This design was run with a modified .lib file in place of the original IHP SG13G2 PDK's. Gate delays, capacitances and power were changed (see the excerpt below), so these are not the results of the original IHP SG13G2. The PDK's .lef, .gds and wire RC files are unchanged.

[src/rtl/oddrx2_sync_ctrl.sv]
// Startup/resync sequencer for the ODDRX2E gearbox and its ECLK path, clocked by SCLK.
// Waits for a settled PLL lock, then runs: stop ECLK, release the gearbox reset while ECLK is stopped, restart ECLK.
module oddrx2_sync_ctrl #(
    parameter int LOCK_CNT  = 16,
    parameter int STOP_CNT  = 4,
    parameter int RST_CNT   = 4,
    parameter int START_CNT = 4
) (
    input  logic SCLK,
    input  logic RST,
    input  logic LOCK,
    input  logic RESYNC,
    output logic STOP,
    output logic DDR_RST,
    output logic READY,
    output logic LOSS,
    output logic BUSY
);

    typedef enum logic [2:0] {
        S_WAITL,
        S_SETTL,
        S_STOPC,
        S_RELS,
        S_STRT,
        S_READY
    } state_t;

    // Each timed state starts its count at N-1 and leaves when the count reaches 0.
    localparam logic [7:0] LD_LOCK  = 8'(LOCK_CNT - 1);
    localparam logic [7:0] LD_STOP  = 8'(STOP_CNT - 1);
    localparam logic [7:0] LD_RST   = 8'(RST_CNT - 1);
    localparam logic [7:0] LD_START = 8'(START_CNT - 1);

    state_t     r_state;
    logic [7:0] r_cnt;
    logic [1:0] r_sync;
    logic       r_stop;
    logic       r_ddr_rst;
    logic       r_ready;
    logic       r_loss;
    logic       r_busy;
    logic       w_lock_s;
    logic       w_cnt_done;

    assign w_lock_s   = r_sync[1];
    assign w_cnt_done = (r_cnt == 8'd0);

    always_ff @(posedge SCLK or posedge RST) begin
        if (RST) begin
            r_sync <= 2'b00;
        end else begin
            r_sync <= {r_sync[0], LOCK};
        end
    end

    always_ff @(posedge SCLK or posedge RST) begin
        if (RST) begin
            r_state   <= S_WAITL;
            r_cnt     <= 8'd0;
            r_stop    <= 1'b0;
            r_ddr_rst <= 1'b1;
            r_ready   <= 1'b0;
            r_loss    <= 1'b0;
            r_busy    <= 1'b0;
        end else if (!w_lock_s && r_state != S_WAITL) begin
            // Lock loss outranks everything else, including a same-cycle RESYNC.
            r_state   <= S_WAITL;
            r_stop    <= 1'b0;
            r_ddr_rst <= 1'b1;
            r_ready   <= 1'b0;
            r_busy    <= 1'b0;
            if (r_state == S_READY) begin
                r_loss <= 1'b1;
            end
        end else begin
            case (r_state)
                S_WAITL: begin
                    if (w_lock_s) begin
                        r_state <= S_SETTL;
                        r_cnt   <= LD_LOCK;
                    end
                end
                S_SETTL: begin
                    if (w_cnt_done) begin
                        r_state <= S_STOPC;
                        r_cnt   <= LD_STOP;
                        r_stop  <= 1'b1;
                        r_busy  <= 1'b1;
                    end else begin
                        r_cnt <= r_cnt - 8'd1;
                    end
                end
                S_STOPC: begin
                    if (w_cnt_done) begin
                        r_state   <= S_RELS;
                        r_cnt     <= LD_RST;
                        r_ddr_rst <= 1'b0;
                    end else begin
                        r_cnt <= r_cnt - 8'd1;
                    end
                end
                S_RELS: begin
                    if (w_cnt_done) begin
                        r_state <= S_STRT;
                        r_cnt   <= LD_START;
                        r_stop  <= 1'b0;
                    end else begin
                        r_cnt <= r_cnt - 8'd1;
                    end
                end
                S_STRT: begin
                    if (w_cnt_done) begin
                        r_state <= S_READY;
                        r_ready <= 1'b1;
                        r_busy  <= 1'b0;
                    end else begin
                        r_cnt <= r_cnt - 8'd1;
                    end
                end
                S_READY: begin
                    // STOP and DDR_RST rise together so the gearbox never sees a running ECLK in reset release.
                    if (RESYNC) begin
                        r_state   <= S_STOPC;
                        r_cnt     <= LD_STOP;
                        r_stop    <= 1'b1;
                        r_ddr_rst <= 1'b1;
                        r_ready   <= 1'b0;
                        r_busy    <= 1'b1;
                        r_loss    <= 1'b0;
                    end
                end
                default: begin
                    r_state   <= S_WAITL;
                    r_stop    <= 1'b0;
                    r_ddr_rst <= 1'b1;
                    r_ready   <= 1'b0;
                    r_busy    <= 1'b0;
                end
            endcase
        end
    end

    assign STOP    = r_stop;
    assign DDR_RST = r_ddr_rst;
    assign READY   = r_ready;
    assign LOSS    = r_loss;
    assign BUSY    = r_busy;

endmodule

[config.mk]
export PLATFORM = ihp-sg13g2
export DESIGN_NAME = oddrx2_sync_ctrl
export DESIGN_NICKNAME = d
export VERILOG_FILES = /design/src/rtl/oddrx2_sync_ctrl.sv
export SDC_FILE = /design/constraint.sdc
export NUM_CORES = 1
export LEC_CHECK = 0
export BUFFER_PORTS_ARGS = -buffer_cell sg13g2_buf_2
export CORE_AREA = 35 35 98 101
export DETAILED_ROUTE_END_ITERATION = 10
export DIE_AREA = 0 0 133 136
export LIB_FILES = /design/modified/sg13g2_stdcell_typ_1p20V_25C.lib
export PLACE_DENSITY = 0.68
export SLEW_MARGIN = 5
export SYNTH_ARGS = -nofsm -noshare
export SYNTH_HDL_FRONTEND = slang
export SYNTH_SLANG_ARGS = --single-unit
[constraint.sdc]
create_clock -name SCLK -period 1.1 [get_ports SCLK]
set_input_delay 0.055 -clock SCLK [delete_from_list [all_inputs] [get_ports SCLK]]
set_output_delay 0.055 -clock SCLK [all_outputs]
set_load 0.01 [all_outputs]
[ihp-sg13g2_excerpts/config.mk]
# From ihp-sg13g2/config.mk (excerpt)
# The design's config.mk overrides what is set with ?=.
export DONT_USE_CELLS += \
sg13g2_lgcp_1 \
sg13g2_sighold \
sg13g2_slgcp_1 \
sg13g2_dfrbp_2
export CORE_MARGIN ?= 17.5
export PLACE_DENSITY ?= 0.65
export MIN_ROUTING_LAYER    ?= Metal2
export MAX_ROUTING_LAYER    ?= Metal5
[ihp-sg13g2_excerpts/tech.lef]
# From ihp-sg13g2/lef/sg13g2_tech.lef (excerpt)
LAYER Metal1
  TYPE ROUTING ;
  DIRECTION HORIZONTAL ;
  PITCH 0.42 ;
  WIDTH 0.16 ;
END Metal1
LAYER Metal2
  TYPE ROUTING ;
  DIRECTION VERTICAL ;
  PITCH 0.48 ;
  WIDTH 0.20 ;
END Metal2
LAYER Metal3
  TYPE ROUTING ;
  DIRECTION HORIZONTAL ;
  PITCH 0.42 ;
  WIDTH 0.20 ;
END Metal3
LAYER Metal4
  TYPE ROUTING ;
  DIRECTION VERTICAL ;
  PITCH 0.48 ;
  WIDTH 0.20 ;
END Metal4
LAYER Metal5
  TYPE ROUTING ;
  DIRECTION HORIZONTAL ;
  PITCH 0.42 ;
  WIDTH 0.20 ;
END Metal5
# From ihp-sg13g2/lef/sg13g2_stdcell.lef (excerpt)
SITE CoreSite
  CLASS CORE ;
  SIZE 0.48 BY 3.78 ;
END CoreSite
[ihp-sg13g2_excerpts/setRC.tcl]
# From ihp-sg13g2/setRC.tcl (excerpt)
# Resistance in kohm and capacitance in pF, per um of wire. Final timing uses extracted values instead.
set_layer_rc -layer Metal2 -resistance 2.53519E-03 -capacitance 1.69121E-04
set_layer_rc -layer Metal3 -resistance 1.54329E-03 -capacitance 1.82832E-04
set_layer_rc -layer Metal4 -resistance 6.31424E-04 -capacitance 1.66454E-04
set_layer_rc -layer Metal5 -resistance 6.84051E-04 -capacitance 8.57431E-05
set_wire_rc -signal -resistance 2.07259E-03 -capacitance 1.73072E-04
set_wire_rc -clock -resistance 2.48603E-03 -capacitance 1.44812E-04
[ihp-sg13g2_excerpts/modified/cells.lib]
/* modified .lib (not the original values) */
/* Excerpt of the modified library that the flow read. It holds, for a selection of cell families,
   the type with the most total area after synthesis (run 1). It also covers part of the worst setup
   path after synthesis (run 1). Delay tables are given for some arcs of that path, cut to the rows
   and columns near its slews and loads. Further tables are examples, with their first few index
   points only. Everything else is left out. */
/* /design/modified/sg13g2_stdcell_typ_1p20V_25C.lib (modified) */
library (sg13g2_stdcell_typ_1p20V_25C) {
  delay_model : table_lookup;
  capacitive_load_unit (1,pf);
  leakage_power_unit : "1pW";
  time_unit : "1ns";
  voltage_unit : "1V";
  nom_voltage : 1.2;
  power_lut_template (POWER_7x7ds1) {
    variable_1 : input_transition_time;
    variable_2 : total_output_net_capacitance;
  }
  lu_table_template (TIMING_DELAY_7x7ds1) {
    variable_1 : input_net_transition;
    variable_2 : total_output_net_capacitance;
  }
  power_lut_template (passive_POWER_7x1ds1) {
    variable_1 : input_transition_time;
  }
  cell (sg13g2_a21oi_1) {
    area : 9.072;
    cell_leakage_power : 69.831;
    pin (Y) {
      direction : "output";
      function : "!((A1*A2)+B1)";
      timing () {
        related_pin : "A1";
        timing_sense : negative_unate;
        timing_type : combinational;
        cell_rise (TIMING_DELAY_7x7ds1) {
          index_1 ("0.0186, 0.0966, 0.174");
          index_2 ("0.001, 0.0234");
          values ( \
            "0.045972, 0.175129", \
            "0.0711948, 0.206939", \
            "0.0850019, 0.233683" \
          );
        }
      }
    }
    pin (A1) {
      direction : "input";
      capacitance : 0.00322489;
      rise_capacitance : 0.00319493;
      fall_capacitance : 0.00325485;
    }
    pin (A2) {
      direction : "input";
      capacitance : 0.00326295;
      rise_capacitance : 0.00331253;
      fall_capacitance : 0.00321338;
    }
    pin (B1) {
      direction : "input";
      capacitance : 0.00307977;
      rise_capacitance : 0.00315522;
      fall_capacitance : 0.00300434;
    }
  }
  cell (sg13g2_and2_1) {
    area : 9.072;
    cell_leakage_power : 163.756;
    pin (X) {
      direction : "output";
      function : "(A*B)";
      timing () {
        related_pin : "A";
        timing_sense : positive_unate;
        timing_type : combinational;
        cell_fall (TIMING_DELAY_7x7ds1) {
          index_1 ("0.0966, 0.174");
          index_2 ("0.001, 0.0234, 0.039");
          values ( \
            "0.117818, 0.192896, 0.238831", \
            "0.145217, 0.222395, 0.268601" \
          );
        }
      }
    }
    pin (A) {
      direction : "input";
      capacitance : 0.0029748;
      rise_capacitance : 0.00297691;
      fall_capacitance : 0.00297267;
    }
    pin (B) {
      direction : "input";
      capacitance : 0.00296726;
      rise_capacitance : 0.00302971;
      fall_capacitance : 0.00290481;
    }
  }
  cell (sg13g2_buf_8) {
    area : 23.5872;
    cell_leakage_power : 526.444;
    pin (X) {
      direction : "output";
      function : "A";
      timing () {
        related_pin : "A";
        timing_sense : positive_unate;
        timing_type : combinational;
        cell_rise (TIMING_DELAY_7x7ds1) {
          index_1 ("0.0186, 0.0966");
          index_2 ("0.001, 0.1872");
          values ( \
            "0.0592226, 0.136434", \
            "0.0992992, 0.177757" \
          );
        }
      }
    }
    pin (A) {
      direction : "input";
      capacitance : 0.00685262;
      rise_capacitance : 0.00696708;
      fall_capacitance : 0.00673818;
    }
  }
  cell (sg13g2_dfrbpq_1) {
    area : 48.9888;
    cell_leakage_power : 541.147;
    pin (Q) {
      direction : "output";
      function : "IQ";
      timing () {
        related_pin : "CLK";
        timing_sense : non_unate;
        timing_type : rising_edge;
        cell_fall (TIMING_DELAY_7x7ds1) {
          index_1 ("0.0186, 0.0966, 0.174");
          index_2 ("0.001, 0.0234, 0.039");
          values ( \
            "0.111085, 0.150565, 0.175486", \
            "0.138164, 0.177734, 0.202754", \
            "0.156367, 0.195917, 0.22091" \
          );
        }
      }
    }
    pin (CLK) {
      direction : "input";
      capacitance : 0.00337901;
      rise_capacitance : 0.00362261;
      fall_capacitance : 0.00309481;
      internal_power () {
        rise_power (passive_POWER_7x1ds1) {
          index_1 ("0.0186, 0.0966, 0.174");
          values ( \
            "0.0167911, 0.016204, 0.0162441" \
          );
        }
      }
    }
    pin (D) {
      direction : "input";
      capacitance : 0.00173194;
      rise_capacitance : 0.00171963;
      fall_capacitance : 0.00174426;
    }
    pin (RESET_B) {
      direction : "input";
      capacitance : 0.00620573;
      rise_capacitance : 0.00621784;
      fall_capacitance : 0.00619562;
    }
    ff (IQ,IQN) {
      clear : "RESET_B'";
      clocked_on : "CLK";
      next_state : "D";
    }
  }
  cell (sg13g2_inv_1) {
    area : 5.4432;
    cell_leakage_power : 35.2818;
    pin (Y) {
      direction : "output";
      function : "!(A)";
      timing () {
        related_pin : "A";
        timing_sense : negative_unate;
        timing_type : combinational;
        cell_rise (TIMING_DELAY_7x7ds1) {
          index_1 ("0.0186, 0.0966");
          index_2 ("0.001, 0.0234");
          values ( \
            "0.0146009, 0.0602768", \
            "0.0282817, 0.0904391" \
          );
        }
      }
    }
    pin (A) {
      direction : "input";
      capacitance : 0.00237998;
      rise_capacitance : 0.00242294;
      fall_capacitance : 0.00233704;
    }
  }
  cell (sg13g2_mux2_1) {
    area : 18.144;
    cell_leakage_power : 147.803;
    pin (X) {
      direction : "output";
      function : "(!S*A0)+(S*A1)";
      timing () {
        related_pin : "A0";
        timing_sense : positive_unate;
        timing_type : combinational;
        cell_rise (TIMING_DELAY_7x7ds1) {
          index_1 ("0.0186, 0.0966, 0.174");
          index_2 ("0.001, 0.0234");
          values ( \
            "0.06221, 0.117818", \
            "0.0901744, 0.146045", \
            "0.109204, 0.165778" \
          );
        }
      }
    }
    pin (A0) {
      direction : "input";
      capacitance : 0.00314202;
      rise_capacitance : 0.00319;
      fall_capacitance : 0.00309403;
    }
    pin (A1) {
      direction : "input";
      capacitance : 0.00325961;
      rise_capacitance : 0.0033074;
      fall_capacitance : 0.00321182;
    }
    pin (S) {
      direction : "input";
      capacitance : 0.00570685;
      rise_capacitance : 0.00575915;
      fall_capacitance : 0.00565455;
    }
  }
  cell (sg13g2_nand2_1) {
    area : 7.2576;
    cell_leakage_power : 59.3093;
    pin (Y) {
      direction : "output";
      function : "!(A*B)";
      internal_power () {
        related_pin : "B";
        rise_power (POWER_7x7ds1) {
          index_1 ("0.0186, 0.0966");
          index_2 ("0.001, 0.0234, 0.039");
          values ( \
            "0.00251278, 0.00270283, 0.00267104", \
            "0.00231626, 0.00252747, 0.00253417" \
          );
        }
      }
    }
    pin (A) {
      direction : "input";
      capacitance : 0.0031168;
      rise_capacitance : 0.00316185;
      fall_capacitance : 0.00307176;
    }
    pin (B) {
      direction : "input";
      capacitance : 0.00321637;
      rise_capacitance : 0.00334371;
      fall_capacitance : 0.00308902;
    }
  }
  cell (sg13g2_nand3_1) {
    area : 9.072;
    pin (Y) {
      direction : "output";
      function : "!(A*B*C)";
      timing () {
        related_pin : "C";
        timing_sense : negative_unate;
        timing_type : combinational;
        cell_fall (TIMING_DELAY_7x7ds1) {
          index_1 ("0.0186, 0.0966");
          index_2 ("0.001, 0.0234");
          values ( \
            "0.050293, 0.169411", \
            "0.0729458, 0.196911" \
          );
        }
      }
    }
    pin (A) {
      direction : "input";
      capacitance : 0.00311015;
      rise_capacitance : 0.003149;
      fall_capacitance : 0.0030713;
    }
    pin (B) {
      direction : "input";
      capacitance : 0.00325025;
      rise_capacitance : 0.0033641;
      fall_capacitance : 0.0031364;
    }
    pin (C) {
      direction : "input";
      capacitance : 0.0032175;
      rise_capacitance : 0.00334827;
      fall_capacitance : 0.00308674;
    }
  }
  cell (sg13g2_nand3b_1) {
    area : 12.7008;
    pin (Y) {
      direction : "output";
      function : "!(!A_N*B*C)";
      timing () {
        related_pin : "C";
        timing_sense : negative_unate;
        timing_type : combinational;
        cell_fall (TIMING_DELAY_7x7ds1) {
          index_1 ("0.0966, 0.174, 0.3294");
          index_2 ("0.001, 0.0234");
          values ( \
            "0.0749951, 0.199717", \
            "0.0896984, 0.222665", \
            "0.110222, 0.26213" \
          );
        }
      }
    }
    pin (A_N) {
      direction : "input";
      capacitance : 0.00240036;
      rise_capacitance : 0.00243272;
      fall_capacitance : 0.002368;
    }
    pin (B) {
      direction : "input";
      capacitance : 0.00321094;
      rise_capacitance : 0.00332509;
      fall_capacitance : 0.00309677;
    }
    pin (C) {
      direction : "input";
      capacitance : 0.00322903;
      rise_capacitance : 0.00336004;
      fall_capacitance : 0.00309801;
    }
  }
  cell (sg13g2_nor2_1) {
    area : 7.2576;
    cell_leakage_power : 59.7049;
    pin (Y) {
      direction : "output";
      function : "!(A+B)";
    }
    pin (A) {
      direction : "input";
      capacitance : 0.00328393;
      rise_capacitance : 0.00325315;
      fall_capacitance : 0.00331471;
    }
    pin (B) {
      direction : "input";
      capacitance : 0.00315258;
      rise_capacitance : 0.00323219;
      fall_capacitance : 0.00307297;
    }
  }
  cell (sg13g2_nor4_2) {
    area : 21.7728;
    pin (Y) {
      direction : "output";
      function : "!(A+B+C+D)";
      timing () {
        related_pin : "C";
        timing_sense : negative_unate;
        timing_type : combinational;
        cell_rise (TIMING_DELAY_7x7ds1) {
          index_1 ("0.0186, 0.0966");
          index_2 ("0.001, 0.0468");
          values ( \
            "0.0695321, 0.278545", \
            "0.0875254, 0.298398" \
          );
        }
      }
    }
    pin (A) {
      direction : "input";
      capacitance : 0.00621959;
      rise_capacitance : 0.00614774;
      fall_capacitance : 0.00629143;
    }
    pin (B) {
      direction : "input";
      capacitance : 0.00617453;
      rise_capacitance : 0.00615579;
      fall_capacitance : 0.00619326;
    }
    pin (C) {
      direction : "input";
      capacitance : 0.00612582;
      rise_capacitance : 0.00615616;
      fall_capacitance : 0.00609549;
    }
    pin (D) {
      direction : "input";
      capacitance : 0.00597669;
      rise_capacitance : 0.00617617;
      fall_capacitance : 0.0057772;
    }
  }
  cell (sg13g2_o21ai_1) {
    area : 9.072;
    cell_leakage_power : 73.4512;
    pin (Y) {
      direction : "output";
      function : "!((A1+A2)*B1)";
      timing () {
        related_pin : "A2";
        timing_sense : negative_unate;
        timing_type : combinational;
        cell_rise (TIMING_DELAY_7x7ds1) {
          index_1 ("0.0186, 0.0966, 0.174");
          index_2 ("0.001, 0.0234");
          values ( \
            "0.0543899, 0.201219", \
            "0.0817446, 0.234353", \
            "0.100944, 0.266719" \
          );
        }
      }
      internal_power () {
        related_pin : "B1";
        rise_power (POWER_7x7ds1) {
          index_1 ("0.0186, 0.0966, 0.174");
          index_2 ("0.001, 0.0234");
          values ( \
            "0.00163983, 0.00213711", \
            "0.00149133, 0.00190857", \
            "0.0016349, 0.0017685" \
          );
        }
      }
    }
    pin (A1) {
      direction : "input";
      capacitance : 0.0030344;
      rise_capacitance : 0.00311776;
      fall_capacitance : 0.00295103;
    }
    pin (A2) {
      direction : "input";
      capacitance : 0.00300654;
      rise_capacitance : 0.00317479;
      fall_capacitance : 0.00283829;
    }
    pin (B1) {
      direction : "input";
      capacitance : 0.00288867;
      rise_capacitance : 0.00296966;
      fall_capacitance : 0.00280768;
    }
  }
  cell (sg13g2_or2_1) {
    area : 9.072;
    cell_leakage_power : 79.2775;
    pin (X) {
      direction : "output";
      function : "(A+B)";
      timing () {
        related_pin : "A";
        timing_sense : positive_unate;
        timing_type : combinational;
        cell_rise (TIMING_DELAY_7x7ds1) {
          index_1 ("0.0186, 0.0966, 0.174");
          index_2 ("0.001, 0.0234");
          values ( \
            "0.042275, 0.0917557", \
            "0.0701478, 0.120021", \
            "0.0881227, 0.138648" \
          );
        }
      }
    }
    pin (A) {
      direction : "input";
      capacitance : 0.00254281;
      rise_capacitance : 0.00253308;
      fall_capacitance : 0.00255254;
    }
    pin (B) {
      direction : "input";
      capacitance : 0.00236603;
      rise_capacitance : 0.00241943;
      fall_capacitance : 0.00231263;
    }
  }
  cell (sg13g2_xnor2_1) {
    area : 14.5152;
    cell_leakage_power : 132.442;
    pin (Y) {
      direction : "output";
      function : "!(A^B)";
      timing () {
        related_pin : "A";
        timing_sense : non_unate;
        timing_type : combinational;
        cell_rise (TIMING_DELAY_7x7ds1) {
          index_1 ("0.0186, 0.0966, 0.174");
          index_2 ("0.001, 0.0234, 0.039");
          values ( \
            "0.0533082, 0.182687, 0.27082", \
            "0.080299, 0.214211, 0.302701", \
            "0.0970663, 0.24144, 0.330694" \
          );
        }
      }
    }
    pin (A) {
      direction : "input";
      capacitance : 0.00674615;
      rise_capacitance : 0.00678598;
      fall_capacitance : 0.00670632;
    }
    pin (B) {
      direction : "input";
      capacitance : 0.00610597;
      rise_capacitance : 0.00613153;
      fall_capacitance : 0.00608041;
    }
  }
}
The following results are with the modified .lib, not the original.
The excerpt's cells in the synthesized netlist (run 1)
Cells by type: dfrbpq_1 (number 18, area 881.8 um^2); o21ai_1 (number 19, area 172.4 um^2); nand2_1 (number 15, area 108.9 um^2); nand3_1 (number 8, area 72.6 um^2); nor2_1 (number 10, area 72.6 um^2); a21oi_1 (number 7, area 63.5 um^2); inv_1 (number 8, area 43.5 um^2); nor4_2 (number 2, area 43.5 um^2); and2_1 (number 3, area 27.2 um^2); buf_8 (number 1, area 23.6 um^2); mux2_1 (number 1, area 18.1 um^2); or2_1 (number 2, area 18.1 um^2); xnor2_1 (number 1, area 14.5 um^2); nand3b_1 (number 1, area 12.7 um^2); types not in the excerpt (13) (number 29, area 313.8 um^2); all cells (number 125, area 1886.9 um^2).

Cell delays on the worst setup path before layout (run 1)
Ideal clock, no wire load.

Path kind: flip-flop to flip-flop. Launch clock arrival: 0.0000 ns.

Arcs: dfrbpq_1 (timing arc CLK -> Q, edges rise -> fall, input slew 0.0000 ns, fanout 6, load capacitance 0.0218 pF, arc delay 0.1413 ns); nor4_2 (timing arc C -> Y, edges fall -> rise, input slew 0.0534 ns, fanout 6, load capacitance 0.0219 pF, arc delay 0.1733 ns); nand3b_1 (timing arc C -> Y, edges rise -> fall, input slew 0.1848 ns, fanout 4, load capacitance 0.0120 pF, arc delay 0.1570 ns); and2_1 (timing arc A -> X, edges fall -> fall, input slew 0.1182 ns, fanout 1, load capacitance 0.0028 pF, arc delay 0.1317 ns); o21ai_1 (timing arc A2 -> Y, edges fall -> rise, input slew 0.0308 ns, fanout 1, load capacitance 0.0034 pF, arc delay 0.0742 ns); nand3_1 (timing arc C -> Y, edges rise -> fall, input slew 0.0692 ns, fanout 1, load capacitance 0.0017 pF, arc delay 0.0691 ns).

Arrival time: 0.7465 ns. Data required time: 1.0101 ns. Slack: 0.2636 ns.

The following results are with the modified .lib, not the original.
==> results.json, run 1 <==
{
  "finalSetupViolations": 0,
  "path_cells": "nor4_2 > nand2_2 > nand2b_1 > nand3_1 > a221oi_1",
  "top_usage_layer": "Metal2",
  "path_buf_inv": 0,
  "clock_skew_ns": 0.008210,
  "fin_util_pct": 54.06,
  "synth_top_area_cell": "dfrbpq_1",
  "postCtsSetupBuffers": 0,
  "die_area_um2": 18090,
  "slew_headroom_pct": 89.36,
  "clk_path_buf_depth": 2,
  "grt_pass1_wl_mm": 5.162,
  "end_kind": "register",
  "seq_area_frac_synth_pct": 46.73,
  "grtUsagemetal4_pct": 0,
  "die_y_um": 136,
  "avgSynthCellArea_um2": 15.10,
  "finalCritPeriodShare_pct": 89.43,
  "placed_cell_area_um2": 1965,
  "fmaxAchievable_ghz": 1.017,
  "hpwl_mm": 2.425,
  "p_switching_mw": 0.2343,
  "final_cell_mix": "19 x o21ai_1, 18 x dfrbpq_1, 15 x nand2_1, 15 x buf_2, 10 x nor2_1",
  "std_cell_rows": 16,
  "grt_max_degree": 9,
  "crit_path_top_delay_cell": "nor4_2",
  "crit_arrival_ns": 1.08,
  "clkTransAtPathRegs_ns": 0.06,
  "firstDrtPassIters": 4,
  "globalRouteTotalUtil_pct": 2.540,
  "worstMarginPinSlew_ns": 0.2668,
  "final_common_cell": "o21ai_1",
  "crit_type": "reg2reg",
  "drv_slew": 0,
  "swShare_pct": 12.63,
  "dr.first_iter.drc_count": 71,
  "viasPerCell": 6.372,
  "peakVddDrop_mv": 6.955,
  "internal_power_mw": 1.621,
  "num_vias": 924,
  "clkPwrFrac_pct": 20.0,
  "status": "completed",
  "yosysUniqueCellTypes": 27,
  "area_growth_syn_to_layout_pct": 8.943,
  "cts_htree_levels": 2,
  "coreArea_um2": 3803,
  "critPathMaxFanout": 7,
  "synth_top_area_share_pct": 46.73,
  "tns_ns": 0,
  "cp.required_ns": 1.20,
  "drv_cap": 0,
  "synth_warnings": 1,
  "hold_violations": 0,
  "first_global_vias": 921,
  "numCtsBuffers": 5,
  "n_tap_cell": 0,
  "ant_nets": 0,
  "grt_antenna_before_repair": 0,
  "diodes": 0,
  "numClockSinks": 18,
  "combPwrFrac_pct": 5.2,
  "post_drt_wl_per_cell_um": 21.95,
  "gp_congestion": 0.4725,
  "fin_area_um2": 2056,
  "grtUsagemetal3_pct": 4.260,
  "hold_class": "in2reg",
  "root_buffer": "buf_2",
  "drive_gt1_share_pct": 17.24,
  "rsz0062_at_grt": "no",
  "cpLargestDelayFamily": "simple AND/OR/NAND/NOR gates",
  "cp-start-kind": "register",
  "nets": 149,
  "cts_tree": "built",
  "route.detailed.drc": 0,
  "period_needed_ns": 0.9837,
  "die_x_um": 133,
  "syn_nets": 129,
  "power_frac_seq_pct": 74.8,
  "insertion_delay_ns": 0.20,
  "holdWs_ns": 0.07519,
  "power_leakage_nw": 119.4,
  "totalWireLength_mm": 3.183,
  "p_per_area_nw_per_um2": 902.5,
  "floorplan.initialDensity_pct": 49.62,
  "ys_top_cells_by_area": "dfrbpq_1 47%, o21ai_1 9.1%, nand2_1 5.8%",
  "grtUsagemetal2_pct": 6.111,
  "boundaryPins": 9,
  "syn_inst": 125,
  "fanout_violations": 0,
  "slowest_delay_ns": 0.22,
  "port_buffers": 8,
  "overflow": 0,
  "syn_area_um2": 1887,
  "ys_ff_latch": 18
}
-- worst paths after layout --
| kind | from | endpoint | slack (ns) | depth (start not counted) |
|---|---|---|---|---|
| setup / recovery | r_cnt[0]$_DFFE_PP0P_ | r_state[0]$_DFFE_PP0P_ | 0.12 | 5 |
| hold / removal | RESYNC | r_state[1]$_DFFE_PP0P_ | 0.08 | 3 |
| setup reg to reg | r_cnt[0]$_DFFE_PP0P_ | r_state[0]$_DFFE_PP0P_ | 0.12 | 5 |
| hold reg to reg | r_sync[0]$_DFF_PP0_ | r_sync[1]$_DFF_PP0_ | 0.15 | 0 |
| max in group asynchronous | RST | STOP$_DFFE_PP0P_ | 0.73 | 3 |
| min in group asynchronous | RST | r_cnt[2]$_DFFE_PP0P_ | 0.11 | 2 |
-- logic make-up after synthesis --
family	share of synthesized area (%)
simple gates	29.23
compound gates	16.44
flops	46.73
buf+inv	5.866
xor+xnor	0.7693
mux	0.9616
-- registers in the layout, summed over array words and instances (netlist names) --
register	count
LOSS	1
r_state	3
r_cnt	8
r_sync	2
BUSY	1
READY	1
STOP	1
DDR_RST	1
-- cell usage after synthesis --
cell      number
nand3_1        8
mux2_1         1
a21oi_1        7
o21ai_1       19
inv_1          8
and2_1         3
buf_8          1
buf_4          1
or2_1          2
nor2b_2        3
nand4_1        3
nor3_1         3
and3_1         1
a21o_1         1
nand2_2        2
dfrbpq_1      18
inv_4          1
nor2_1        10
xnor2_1        1
nor2b_1        4
a221oi_1       2
nor4_2         2
nand2b_1       3
buf_2          2
nand2_1       15
a22oi_1        3
nand3b_1       1
-- repair_timing --
item | CTS | global route
setup endpoints to repair | 0 | 1
hold buffers | 1 | 0
hold endpoints to repair | 1 | 0
gates resized for setup | 0 | 0
-- worst reg2reg max path, stage by stage (launching register included) --
cell,delay [ns]
dfrbpq_1,0.18
nor4_2,0.22
nand2_2,0.16
nand2b_1,0.08
nand3_1,0.08
a221oi_1,0.16
-- stage by stage --
stage	cells	setup slack, ns	power (mW)
2_1_floorplan	125	0.2636	1.479
3_3_place_gp	137	0.1686	1.501
3_5_place_dp	137	0.1312	1.503
4_1_cts	145	0.1110	1.864
5_1_grt	145	0.0005659	1.901
6_report	145	0.1163	1.855
-- power by group through the flow --
| stage | sequential [mW] | combinational (mW) | clock (mW) |
|---|---|---|---|
| after global placement | 1.41 | 0.0916 | 0 |
| after floorplan | 1.40 | 0.0759 | 0 |
| after CTS | 1.39 | 0.0959 | 0.382 |
| after detailed placement | 1.41 | 0.0925 | 0 |
| final | 1.39 | 0.0968 | 0.371 |
| after global routing | 1.39 | 0.108 | 0.407 |
-- routing by layer --
layer | part of all wire (%) | vias to the layer above | wire, um
Metal4 | 2.6 | 0 | 82
Metal5 | 0 | - | 0
Metal3 | 48 | 18 | 1528
Metal2 | 49 | 424 | 1573
Metal1 | - | 482 | -
-- cell type report --
class                      count  area, um2
clock buffer                   7      74.39
fill                         217       1747
sequential                    18      881.8
inverter                       9      54.43
timing repair buffer          17      150.6
multi-input combinational     94      894.5
No activity file was read; power rests on OpenSTA's default activity.
==> run 2, diff against run 1 <==
--- a/config.mk
+++ b/config.mk
@@ -5,12 +5,13 @@
 export SDC_FILE = /design/constraint.sdc
 export NUM_CORES = 1
 export LEC_CHECK = 0
+export ABC_AREA = 1
 export BUFFER_PORTS_ARGS = -buffer_cell sg13g2_buf_2
-export CORE_AREA = 35 35 98 101
+export CORE_AREA = 20 20 83 86
 export DETAILED_ROUTE_END_ITERATION = 10
-export DIE_AREA = 0 0 133 136
+export DIE_AREA = 0 0 103 106
 export LIB_FILES = /design/modified/sg13g2_stdcell_typ_1p20V_25C.lib
-export PLACE_DENSITY = 0.68
+export PLACE_DENSITY = 0.7
 export SLEW_MARGIN = 5
 export SYNTH_ARGS = -nofsm -noshare
 export SYNTH_HDL_FRONTEND = slang
The following results are with the modified .lib, not the original.
==> results.json, run 2 <==
{
  "synthTopCellsByCount": "38 x nor2_1, 25 x inv_1, 24 x nand2_1, 18 x dfrbpq_1, 11 x o21ai_1",
  "postCtsSetupBuffers": 0,
  "fanout_violations": 0,
  "ant_nets": 0,
  "p_per_area_nw_per_um2": 1503,
  "syn_area_um2": 1967,
  "cp-start-kind": "register",
  "crit_top_cell": "nor2_1",
  "overflow": 0,
  "post_drt_wl_per_cell_um": 17.60,
  "drv_slew": 0,
  "slew_headroom_pct": 88.48,
  "cp.required_ns": 1.22,
  "clock_skew_ns": 0.01303,
  "viasPerCell": 5.506,
  "cpLargestDelayFamily": "simple AND/OR/NAND/NOR gates",
  "finalSetupViolations": 0,
  "grt_pass1_wl_mm": 5.205,
  "area_growth_syn_to_layout_pct": 10.61,
  "die_x_um": 103,
  "multi_input_area_um2": 943.5,
  "crit_arrival_ns": 1.12,
  "rrSetupSlack_ns": 0.1,
  "clkTransAtPathRegs_ns": 0.07,
  "hold_class": "in2async",
  "wl_metal4_um": 70,
  "slowest_delay_ns": 0.16,
  "nets": 180,
  "path_buf_inv": 1,
  "ys_top_cells_by_area": "dfrbpq_1 45%, nor2_1 14%, nand2_1 8.9%",
  "ys_ff_latch": 18,
  "drv_cap": 0,
  "fill_cells": 222,
  "fmaxAchievable_ghz": 0.9963,
  "dr.first_iter.drc_count": 68,
  "syn_inst": 155,
  "numCtsBuffers": 5,
  "status": "completed",
  "hpwl_mm": 2.458,
  "gp_congestion": 0.4743,
  "grt_max_degree": 9,
  "worstMarginPinSlew_ns": 0.2888,
  "largest_register_ffs": 8,
  "diodes": 0,
  "final_cell_mix": "34 x nor2_1, 25 x inv_1, 23 x nand2_1, 18 x dfrbpq_1, 13 x buf_2",
  "crit_type": "reg2reg",
  "die_area_um2": 10920,
  "syn_nets": 159,
  "metal3RoutedLength_mm": 1.417,
  "final_common_cell": "nor2_1",
  "std_cell_rows": 16,
  "peakVddDrop_mv": 10.43,
  "reg.largest.list": "r_cnt: 8 flops, r_state: 3 flops, r_sync: 2 flops",
  "numClockSinks": 18,
  "crit_path_top_delay_cell": "dfrbpq_1",
  "avgSynthCellArea_um2": 12.69,
  "reg2regPathDepth": 11,
  "n_tap_cell": 0,
  "synth_warnings": 1,
  "port_buffers": 8,
  "path_cells": "nor2_2 > nand3_1 > nor3_2 > buf_1 > nand2_1 > nor3_2 > nor2b_1 > nor2_1 > nor2_1 > nor2_1 > nor2_1",
  "totalWireLength_mm": 3.098,
  "grt_antenna_before_repair": 0,
  "cts_htree_levels": 2,
  "r2r_start": "r_cnt[1]$_DFFE_PP0P_",
  "die_y_um": 106,
  "seqCellArea_um2": 881.8,
  "first_global_vias": 968,
  "drive_gt1_share_pct": 14.20,
  "metal2Wirelength_mm": 1.610,
  "rr_endpoint": "BUSY$_DFFE_PP0P_",
  "route.detailed.drc": 0,
  "num_vias": 969,
  "period_needed_ns": 1.004,
  "end_kind": "register",
  "yosysUniqueCellTypes": 18,
  "globalRouteTotalUtil_pct": 4.412,
  "insertion_delay_ns": 0.20,
  "seq_area_frac_synth_pct": 44.83,
  "clk_path_buf_depth": 2,
  "fin_util_pct": 57.64,
  "boundaryPins": 9,
  "coreArea_um2": 3774,
  "critPathMaxFanout": 4,
  "power_leakage_nw": 108.7,
  "hold_violations": 0,
  "finalCritPeriodShare_pct": 91.24,
  "synth_top_area_share_pct": 44.83,
  "synth_flop_cell": "dfrbpq_1",
  "yosysMostFrequentCell": "nor2_1",
  "routed.top_layer": "Metal4",
  "floorplan.initialDensity_pct": 52.12,
  "total_power_mw": 3.271,
  "synth_top_area_cell": "dfrbpq_1",
  "cts_tree": "built",
  "firstDrtPassIters": 4,
  "regMostFlops": "r_cnt",
  "root_buffer": "buf_2"
}
-- run 2: cells by family after synthesis --
logic type      Yosys count  synth area share, %
compound gates           16                7.380
simple gates             91                37.08
buf+inv                  27                8.487
xor+xnor                  3                2.214
flops                    18                44.83
-- run 2: worst max-delay path by stage --
stage	from	endpoint	slack [ns]	depth (start not counted)
detailed placement	r_state[0]$_DFFE_PP0P_	BUSY$_DFFE_PP0P_	0.02	13
finish	r_cnt[1]$_DFFE_PP0P_	BUSY$_DFFE_PP0P_	0.1	11
floorplan	r_cnt[1]$_DFFE_PP0P_	r_state[0]$_DFFE_PP0P_	0.21	9
global route	r_state[0]$_DFFE_PP0P_	BUSY$_DFFE_PP0P_	-0.004	12
CTS	r_state[0]$_DFFE_PP0P_	BUSY$_DFFE_PP0P_	0.0001	13
global placement	r_state[0]$_DFFE_PP0P_	BUSY$_DFFE_PP0P_	0.05	12
-- run 2: worst reg2reg max path, stage delays in order (launching register included) --
cell and delay, ns:
dfrbpq_1 0.16, nor2_2 0.07, nand3_1 0.10, nor3_2 0.07
buf_1 0.10, nand2_1 0.08, nor3_2 0.08, nor2b_1 0.06
nor2_1 0.09, nor2_1 0.04, nor2_1 0.04, nor2_1 0.02
-- run 2: layout make-up --
cell class              instances  share of cell area [%]
multi-input cells             110                   43.37
flip-flops and latches         18                   40.53
inverters                      26                   6.589
repair buffers                 15                   6.088
clock buffers                   7                   3.420
-- run 2: repair_timing --
action | CTS | global route
resized for setup | 0 | 6
endpoints found under the setup margin | 0 | 5
hold endpoints to repair | 1 | 0
hold buffers | 1 | 0
-- run 2: per-layer routing --
metal   vias up  GRT usage [%]
Metal3       16          7.373
Metal4        0              0
Metal5        -              0
Metal1      535              -
Metal2      418          10.76
-- run 2: power breakdown --
group / switching, mW / total [mW] / internal [mW]
Sequential: 0.108 / 1.91 / 1.80
Combinational: 0.533 / 0.983 / 0.450
Clock: 0.159 / 0.377 / 0.218
Total: 0.800 / 3.27 / 2.47
-- run 2: metrics by stage --
| stage | worst slack (ns) | hold slack [ns] | setup TNS, ns | instance area, um2 | instances |
|---|---|---|---|---|---|
| after floorplan | 0.2120 | 0.07821 | 0 | 1967 | 155 |
| after global placement | 0.04704 | 0.1337 | 0 | 2059 | 168 |
| after detailed placement | 0.02363 | 0.1341 | 0 | 2059 | 168 |
| after CTS | 0.00009903 | 0.02891 | 0 | 2150 | 176 |
| after global routing | -0.003755 | 0.01908 | -0.003755 | 2175 | 176 |
| final | 0.09633 | 0.03427 | 0 | 2175 | 176 |
